## config.mk

```make
export PLATFORM = asap7
export DESIGN_NAME = mmio_bus_arbiter
export DESIGN_NICKNAME = d
export VERILOG_FILES = /design/src/rtl/mmio_arb_pkg.sv /design/src/rtl/mmio_bus_arbiter_rr_pick2.sv /design/src/rtl/mmio_bus_arbiter.sv
export SDC_FILE = /design/constraint.sdc
export NUM_CORES = 1
export LEC_CHECK = 0
export BUFFER_PORTS_ARGS = -buffer_cell BUFx2_ASAP7_75t_R
export CAP_MARGIN = 20
export CORE_ASPECT_RATIO = 1.2
export CORE_MARGIN = 3
export CORE_UTILIZATION = 37
export CORNER = BC
export CTS_CLUSTER_SIZE = 25
export DETAILED_ROUTE_END_ITERATION = 8
export GPL_TIMING_DRIVEN = 1
export PLACE_DENSITY = 0.67
export SYNTH_ARGS = -nofsm -noshare
export SYNTH_HDL_FRONTEND = slang
export SYNTH_HIERARCHICAL = 1
export SYNTH_MINIMUM_KEEP_SIZE = 0
export SYNTH_SLANG_ARGS = --single-unit
```

## constraint.sdc

```tcl
# times in ps, capacitances in fF
create_clock -name clk -period 200 [get_ports clk]
set_input_delay 20 -clock clk [delete_from_list [all_inputs] [get_ports clk]]
set_output_delay 20 -clock clk [all_outputs]
set_load 1 [all_outputs]
```

## src/rtl/mmio_arb_pkg.sv

```systemverilog
// Shared types and constants for the two-requester MMIO bus arbiter.
package mmio_arb_pkg;

  localparam int ADDR_W = 32;
  localparam int DATA_W = 32;

  // Read data returned to a requester when the peripheral never answers
  localparam logic [DATA_W-1:0] ERR_DATA_DEFAULT = 32'hDEAD_BEEF;

  typedef enum logic [1:0] {
    IDLE    = 2'd0,
    WR      = 2'd1,
    RD      = 2'd2,
    RD_WAIT = 2'd3
  } arb_state_e;

  typedef enum logic {
    ID_M0 = 1'b0,
    ID_M1 = 1'b1
  } req_id_e;

  // Opposite requester id, used by the round-robin chooser
  function automatic req_id_e other_id(input req_id_e id);
    return (id == ID_M0) ? ID_M1 : ID_M0;
  endfunction

endpackage

```

## src/rtl/mmio_bus_arbiter_rr_pick2.sv

```systemverilog
// Two-way round-robin chooser: a lone request wins outright, a tie goes to
// the requester that was not granted last. Purely combinational.
module rr_pick2
  import mmio_arb_pkg::*;
(
  input  logic [1:0] req_i,
  input  req_id_e    last_id_i,
  output req_id_e    gnt_id_o,
  output logic       gnt_valid_o
);

  // Pick the winner from the request pair and the previous grant
  always_comb begin
    gnt_valid_o = |req_i;
    gnt_id_o    = ID_M0;
    case (req_i)
      2'b01:   gnt_id_o = ID_M0;
      2'b10:   gnt_id_o = ID_M1;
      2'b11:   gnt_id_o = other_id(last_id_i);
      default: gnt_id_o = ID_M0;
    endcase
  end

endmodule

```

## src/rtl/mmio_bus_arbiter.sv

```systemverilog
// Arbitrates one MMIO register bus between two requesters. One transaction
// in flight at a time, round-robin on contention, read timeout with an error
// completion. Every output comes straight from a register.
module mmio_bus_arbiter
  import mmio_arb_pkg::*;
#(
  parameter int                TIMEOUT_CYCLES = 16,
  parameter logic [DATA_W-1:0] ERR_DATA       = ERR_DATA_DEFAULT
) (
  input  logic              clk,
  input  logic              rst,
  input  logic [ADDR_W-1:0] m0_addr,
  input  logic [DATA_W-1:0] m0_wdata,
  input  logic              m0_wr,
  input  logic              m0_rd,
  output logic              m0_ack,
  output logic [DATA_W-1:0] m0_rdata,
  output logic              m0_err,
  input  logic [ADDR_W-1:0] m1_addr,
  input  logic [DATA_W-1:0] m1_wdata,
  input  logic              m1_wr,
  input  logic              m1_rd,
  output logic              m1_ack,
  output logic [DATA_W-1:0] m1_rdata,
  output logic              m1_err,
  output logic [ADDR_W-1:0] bus_addr,
  output logic [DATA_W-1:0] bus_wdata,
  output logic              bus_wr,
  output logic              bus_rd,
  input  logic              bus_rd_valid,
  input  logic [DATA_W-1:0] bus_rdata,
  output logic              busy
);

  localparam int CNT_W = (TIMEOUT_CYCLES > 2) ? $clog2(TIMEOUT_CYCLES) : 1;
  localparam logic [CNT_W-1:0] CNT_LAST = CNT_W'(TIMEOUT_CYCLES - 1);

  arb_state_e        state_q, state_d;
  req_id_e           gnt_id_q, gnt_id_d;
  req_id_e           last_id_q, last_id_d;
  logic [CNT_W-1:0]  cnt_q, cnt_d;
  logic [ADDR_W-1:0] addr_q, addr_d;
  logic [DATA_W-1:0] wdata_q, wdata_d;
  logic              bus_wr_q, bus_wr_d;
  logic              bus_rd_q, bus_rd_d;
  logic [1:0]        ack_q, ack_d;
  logic [1:0]        err_q, err_d;
  logic [DATA_W-1:0] rdata_q [2];
  logic [DATA_W-1:0] rdata_d [2];

  logic [1:0] req;
  req_id_e    pick_id;
  logic       pick_valid;
  logic       pick_is_wr;

  // A requester whose ack is showing this cycle still holds its old request;
  // masking it keeps a completed read from being granted a second time.
  assign req[0] = (m0_wr | m0_rd) & ~ack_q[0];
  assign req[1] = (m1_wr | m1_rd) & ~ack_q[1];

  rr_pick2 u_pick (
    .req_i       (req),
    .last_id_i   (last_id_q),
    .gnt_id_o    (pick_id),
    .gnt_valid_o (pick_valid)
  );

  // wr wins over rd when both are raised together
  assign pick_is_wr = (pick_id == ID_M1) ? m1_wr : m0_wr;

  // Next-state and registered-output decode
  always_comb begin
    state_d    = state_q;
    gnt_id_d   = gnt_id_q;
    last_id_d  = last_id_q;
    cnt_d      = cnt_q;
    addr_d     = addr_q;
    wdata_d    = wdata_q;
    bus_wr_d   = 1'b0;
    bus_rd_d   = 1'b0;
    ack_d      = 2'b00;
    err_d      = err_q;
    rdata_d[0] = rdata_q[0];
    rdata_d[1] = rdata_q[1];

    case (state_q)
      IDLE: begin
        if (pick_valid) begin
          gnt_id_d  = pick_id;
          last_id_d = pick_id;
          addr_d    = (pick_id == ID_M1) ? m1_addr  : m0_addr;
          wdata_d   = (pick_id == ID_M1) ? m1_wdata : m0_wdata;
          if (pick_is_wr) begin
            state_d        = WR;
            bus_wr_d       = 1'b1;
            ack_d[pick_id] = 1'b1;
            err_d[pick_id] = 1'b0;
          end else begin
            state_d  = RD;
            bus_rd_d = 1'b1;
          end
        end
      end
      WR: begin
        state_d = IDLE;
      end
      RD: begin
        cnt_d   = '0;
        state_d = RD_WAIT;
      end
      RD_WAIT: begin
        if (bus_rd_valid) begin
          rdata_d[gnt_id_q] = bus_rdata;
          err_d[gnt_id_q]   = 1'b0;
          ack_d[gnt_id_q]   = 1'b1;
          state_d           = IDLE;
        end else if (cnt_q == CNT_LAST) begin
          rdata_d[gnt_id_q] = ERR_DATA;
          err_d[gnt_id_q]   = 1'b1;
          ack_d[gnt_id_q]   = 1'b1;
          state_d           = IDLE;
        end else begin
          cnt_d = cnt_q + CNT_W'(1);
        end
      end
      default: state_d = IDLE;
    endcase
  end

  // State and output registers; reset clears everything so nothing is X
  always_ff @(posedge clk) begin
    if (!rst) begin
      state_q    <= IDLE;
      gnt_id_q   <= ID_M0;
      last_id_q  <= ID_M1;
      cnt_q      <= '0;
      addr_q     <= '0;
      wdata_q    <= '0;
      bus_wr_q   <= 1'b0;
      bus_rd_q   <= 1'b0;
      ack_q      <= 2'b00;
      err_q      <= 2'b00;
      rdata_q[0] <= '0;
      rdata_q[1] <= '0;
    end else begin
      state_q    <= state_d;
      gnt_id_q   <= gnt_id_d;
      last_id_q  <= last_id_d;
      cnt_q      <= cnt_d;
      addr_q     <= addr_d;
      wdata_q    <= wdata_d;
      bus_wr_q   <= bus_wr_d;
      bus_rd_q   <= bus_rd_d;
      ack_q      <= ack_d;
      err_q      <= err_d;
      rdata_q[0] <= rdata_d[0];
      rdata_q[1] <= rdata_d[1];
    end
  end

  assign bus_addr  = addr_q;
  assign bus_wdata = wdata_q;
  assign bus_wr    = bus_wr_q;
  assign bus_rd    = bus_rd_q;
  assign m0_ack    = ack_q[0];
  assign m1_ack    = ack_q[1];
  assign m0_err    = err_q[0];
  assign m1_err    = err_q[1];
  assign m0_rdata  = rdata_q[0];
  assign m1_rdata  = rdata_q[1];
  assign busy      = (state_q != IDLE);

endmodule

```

==> flow_summary.toml, run 1 <==
[cells_and_area]
syn_to_final_growth_pct = 37.7
diodes = 0
final_cell_mix = "BUFx2 (377), INVx1 (142), DFFHQNx1 (142)"
final_common_cell = "BUFx2"
num-fill-cells = 1326
ff_latch_area_um2 = 41.4
drive_above_1_share = 0.607
multi_input_area_um2 = 41.2
finalNetCount = 1292

[worst_setup_path]
critPathLaunch = "ack_q[0]"
r2r_end = "bus_wdata[27]"
cp_max_fo = 52
crit_type = "reg2reg"
reg2reg_setup_slack_ps = -2
rr_worst_depth = 5
r2r_start = "ack_q[0]"
worstPathRequired_ps = 253
cp-endpoint = "bus_wdata[27]"
worstPathArrival_ps = 254
endpoint_kind = "register"
crit_path_start_kind = "register"

[timing]
post-route-period-util = 1.01
hold_violations = 0
setup_viol = 12
drv_slew = 0
fin_worst_skew_ps = 3.96
setup_slack_ps = -1.63
tns_ps = -7.79
rsz0062_at_grt = "true"
worst_slew_pin_slew_ps = 97.0
fin_crit_ps = 202
timing.slew.headroom = 0.697
fmax_ghz = 4.96

[global_routing]
grt_pass1_wl_mm = 4.44
grt_pass1_vias = 7751
grt-ovfl-total = 0
grt_max_degree = 59
grt_use_total = 0.0741

[power_and_ir_drop]
swShare = 0.267
totalPowerFinal_uw = 3650
power_frac_seq = 0.369
leakagePower_uw = 0.0853
p_sw_uw = 976
pwr-share-comb = 0.314
internal-power_uw = 2680
cellPowerDensity_nw_per_um2 = 28300
vdd_drop_max_uv = 9410
p_clk_frac = 0.317

[die]
start_util = 0.380
rows = 63
die_y_um = 23.4
num_io_pins = 302
die_w_um = 20.5
die-area_um2 = 481
fp.coreArea_um2 = 246

[clocking]
h-tree-depth = 4
clk_path_buf_depth = 2
numCtsBuffers = 17
cts_tree = "built"
root_buffer = "BUFx4"
clk_pin_slew_worst_paths_ps = 12
clk_latency_ps = 62
cts.sinks = 142

[synthesis]
yosysSeqAreaShare = 0.442
syn_avg_cell_area_um2 = 0.123
async_reset_ff_frac = 0
yosys_warnings = 33
synth_fp_nets = 927
synth_cells = 760
ys_seq_elements = 142
ys.flop_type = "DFFHQNx1"
ys_types = 26
synth_area_um2 = 93.6

[job]
maxCapViolCount = 0

[routing]
firstDrtPassIters = 4
drt_iter0_drc = 264
ant_nets = 0
vias = 8168
drcViolationCount = 0
drt-total-wl_mm = 3.06
wl_per_cell_um = 2.42
vias_per_cell = 6.47

[run_status]
status = "complete, but fails checks"
violations = "setup timing"

[placed_design]
place.gp.congestion = 0.550
place_hpwl_mm = 2.40
portBuffers = 301
dpl_worst_slack_ps = -0.743

[hold_path]
whs_path_depth = 4
hold_class = "in2reg"
timing repair:
action | CTS | global route
hold buffers | 75 | 0
resized for setup | 0 | 3
hold endpoints to repair | 68 | 0
setup endpoints to repair | 0 | 29
setup buffers | 0 | 4
stage by stage:
step,area [um^2],utilization,std cells,hold slack (ps)
floorplan,93.6,-,760,28.3
finish,129,0.524,1262,3.86
global route,129,0.524,1262,0.993
global placement,117,0.476,1152,44.9
CTS,128,0.521,1257,0.976
detailed placement,117,0.476,1152,45.2
metal layers:
| metal | track usage | wire, um |
|---|---|---|
| M5 | 0.0400 | 257 |
| M3 | 0.123 | 1190 |
| M7 | 0 | 0 |
| M4 | 0.0790 | 626 |
| M2 | 0.130 | 987 |
| M6 | 0 | 0 |
registers in the layout, summed over array words and instances (netlist names):
| name | count |
|---|---|
| bus_addr | 32 |
| bus_wdata | 32 |
| gnt_id_q | 1 |
| err_q | 2 |
| last_id_q | 1 |
| ack_q | 2 |
| bus_rd | 1 |
| bus_wr | 1 |
| rdata_q | 64 |
| cnt_q | 4 |
| state_q | 2 |
worst max-delay path: stages, from the launching register on:
cell      delay (ps)
DFFHQNx1          40
OA21x2            20
OR2x2             21
AND3x1            27
BUFx6f            22
OA211x2           33
worst min path at each step:
stage,from,to,slack (ps)
after floorplan,m0_wr,bus_rd,28
after global placement,last_id_q,last_id_q,45
after detailed placement,last_id_q,last_id_q,45
after CTS,m0_wr,bus_wr,1
after global routing,m0_wr,bus_wr,1
final,m0_wr,bus_wr,4
kinds of logic after synthesis:
kind of cell | share of synthesized area
compound gates | 0.277
buf+inv | 0.118
simple gates | 0.162
flops | 0.442
power groups by stage:
stage / combinational [uW] / sequential, uW / clock, uW
after floorplan: 814 / 1370 / 0
final: 1150 / 1350 / 1160
after global routing: 1210 / 1350 / 1210
after global placement: 1100 / 1380 / 0
after CTS: 1140 / 1350 / 1170
after detailed placement: 1110 / 1380 / 0
cell usage after synthesis (2+ instances only):
| master | number | area [um^2] |
|---|---|---|
| OR2x2 | 65 | 5.69 |
| BUFx2 | 42 | 3.06 |
| INVx1 | 143 | 6.25 |
| AND2x2 | 78 | 6.82 |
| BUFx6f | 2 | 0.292 |
| AND2x4 | 2 | 0.292 |
| INVx2 | 2 | 0.117 |
| NOR2x1 | 4 | 0.350 |
| OR3x1 | 3 | 0.262 |
| AO32x1 | 63 | 7.35 |
| OA21x2 | 33 | 3.37 |
| BUFx3 | 14 | 1.22 |
| AOI21x1 | 2 | 0.233 |
| DFFHQNx1 | 142 | 41.4 |
| AO21x1 | 74 | 6.47 |
| OAI21x1 | 2 | 0.233 |
| AND3x1 | 11 | 0.962 |
| AOI211x1 | 2 | 0.350 |
| OR3x2 | 3 | 0.306 |
| OA211x2 | 67 | 7.81 |
layout make-up:
cell class                 count  area share
sequential                   142       0.321
inverter                     145      0.0495
multi-input combinational    414       0.319
clock buffer                  24      0.0389
tap                          126      0.0285
clock inverter                 6     0.00396
timing repair buffer         405       0.239
Note: power is estimated with default switching activity, not from simulation.
==> run 2: changes to the inputs <==
--- a/config.mk
+++ b/config.mk
@@ -15,6 +15,7 @@
 export DETAILED_ROUTE_END_ITERATION = 8
 export GPL_TIMING_DRIVEN = 1
 export PLACE_DENSITY = 0.67
+export RECOVER_POWER = 100
 export SYNTH_ARGS = -nofsm -noshare
 export SYNTH_HDL_FRONTEND = slang
 export SYNTH_HIERARCHICAL = 1
==> run 2 against run 1 <==
The flow now finishes without violations. Die area stayed put. Sequential power hardly changed. Clock skew hardly changed. Power is 0.14% lower. Count of clock-buffer cells in the layout stayed put. Clock power hardly changed. Non-clock buffer count stayed put. Core utilization is 0.10 points lower. Sequential share of layout area is 0.062 points higher. First-iteration DRC count is 1.9% higher. Largest cell class unchanged. Largest power group unchanged.
==> flow_summary.toml, run 2 (same netlist as run 1, synthesis figures left out) <==
[cells_and_area]
syn_to_final_growth_pct = 37.4
top_register = "rdata_q"
largest_reg_flops = 64
multi_input_area_um2 = 41.1
finalInstanceArea_um2 = 129
diodes = 0
num-fill-cells = 1328
finalNetCount = 1292
final_common_cell = "BUFx2"
drive_above_1_share = 0.607
final_cell_mix = "BUFx2 (381), INVx1 (142), DFFHQNx1 (142)"
ff_latch_area_um2 = 41.4

[die]
die_y_um = 23.4
die-area_um2 = 481
start_util = 0.380
die_w_um = 20.5
num_io_pins = 302
rows = 63
fp.coreArea_um2 = 246

[routing]
drt-total-wl_mm = 3.06
firstDrtPassIters = 4
drcViolationCount = 0
ant_nets = 0
drt_iter0_drc = 269
vias_per_cell = 6.46
wl_per_cell_um = 2.42
vias = 8152

[clocking]
cts_tree = "built"
numCtsBuffers = 17
clk_latency_ps = 62
h-tree-depth = 4
clk_pin_slew_worst_paths_ps = 12
cts.sinks = 142
clk_path_buf_depth = 2
root_buffer = "BUFx4"

[hold_path]
hold_class = "in2reg"
whs_path_depth = 4

[worst_setup_path]
path_common_cell = "INVx2"
worstPathRequired_ps = 259
reg2reg_setup_slack_ps = 2
worstPathCellList = "OA21x2 > INVx2 > AOI21x1 > INVx2 > BUFx6f > AO21x1 > OR2x2 > OA211x2"
cp_max_fo = 31
crit_path_start_kind = "register"
worstPathArrival_ps = 257
crit_type = "reg2reg"
worst-path-buf-inv = 3
crit_family = "compound AO/OA/AOI/OAI gates"
rr_worst_depth = 8
endpoint_kind = "register"
cpPeakStageDelay_ps = 40
cp.depth = 8
slowest_stage = "DFFHQNx1"

[placed_design]
place.gp.congestion = 0.550
portBuffers = 301
place_hpwl_mm = 2.40
placed_area_um2 = 117
dpl_worst_slack_ps = -0.743

[timing]
setup_viol = 0
setup_slack_ps = 1.91
fin_worst_skew_ps = 3.96
fmax_ghz = 5.05
fin_crit_ps = 198
rsz0062_at_grt = "true"
worst_slew_pin_slew_ps = 92.7
timing.slew.headroom = 0.710
post-route-period-util = 0.990
tns_ps = 0
drv_slew = 0
hold_violations = 0

[global_routing]
grt-ovfl-total = 0
grt_pass1_vias = 7751
grt_max_degree = 59
grt_pass1_wl_mm = 4.44
grt_use_total = 0.0741

[run_status]
status = "finished clean"

[power_and_ir_drop]
cellPowerDensity_nw_per_um2 = 28300
leakagePower_uw = 0.0849
vdd_drop_max_uv = 9410

[job]
maxCapViolCount = 0
## run 2: cell types whose count changed in the layout (fill, tap and decap cells not counted)
cell,change
OR3x1,+1
BUFx3,-2
BUFx6f,-2
BUFx2,+4
OR3x2,-1
AND2x2,+1
AND2x4,-1
## run 2: power by group
group          internal (uW)  switching [uW]  leakage (uW)
clock network            719             439       0.00517
logic                    651             491        0.0566
registers               1300            45.7        0.0231
total                   2670             975        0.0849
## run 2: repair_timing
| item | 4_1_cts | 5_1_grt |
|---|---|---|
| resized for setup | 0 | 3 |
| endpoints found under the hold margin | 68 | 0 |
| setup endpoints to repair | 0 | 29 |
| hold buffers | 75 | 0 |
| setup buffers | 0 | 4 |
## run 2: final cells by class
class,instances,area share
Sequential cell,142,0.322
Multi-Input combinational cell,414,0.319
Timing Repair Buffer,405,0.238
Inverter,145,0.0496
Clock buffer,24,0.0390
Tap cell,126,0.0286
Clock inverter,6,0.00397
## run 2: path summary, 6_finish.rpt
| path | start | endpoint |
|---|---|---|
| max | ack_q[1] | bus_wdata[4] |
| min | m0_wr | bus_wr |
| max reg2reg | ack_q[1] | bus_wdata[4] |
| min reg2reg | last_id_q | last_id_q |
## run 2: metal layers
layer	up-vias	global-route usage	wire length (um)
M3	567	0.123	1190
M4	166	0.0790	626
M5	4	0.0400	257
M2	4140	0.130	986
M6	0	0	0
M7	-	0	0
M1	3275	-	-
## run 2: per-stage QoR
step / total power (uW) / util / cells / hold slack [ps]
after floorplan: 2190 / - / 760 / 28.3
after detailed placement: 2490 / 0.476 / 1152 / 45.2
after global placement: 2480 / 0.476 / 1152 / 44.9
after global routing: 3770 / 0.523 / 1262 / 0.993
final: 3650 / 0.523 / 1262 / 3.74
after CTS: 3660 / 0.521 / 1257 / 0.976
## run 2: tightest hold or removal path, stage by stage
cell    delay [ps]
BUFx2           11
BUFx2           15
AO21x1          16
AND3x1          13
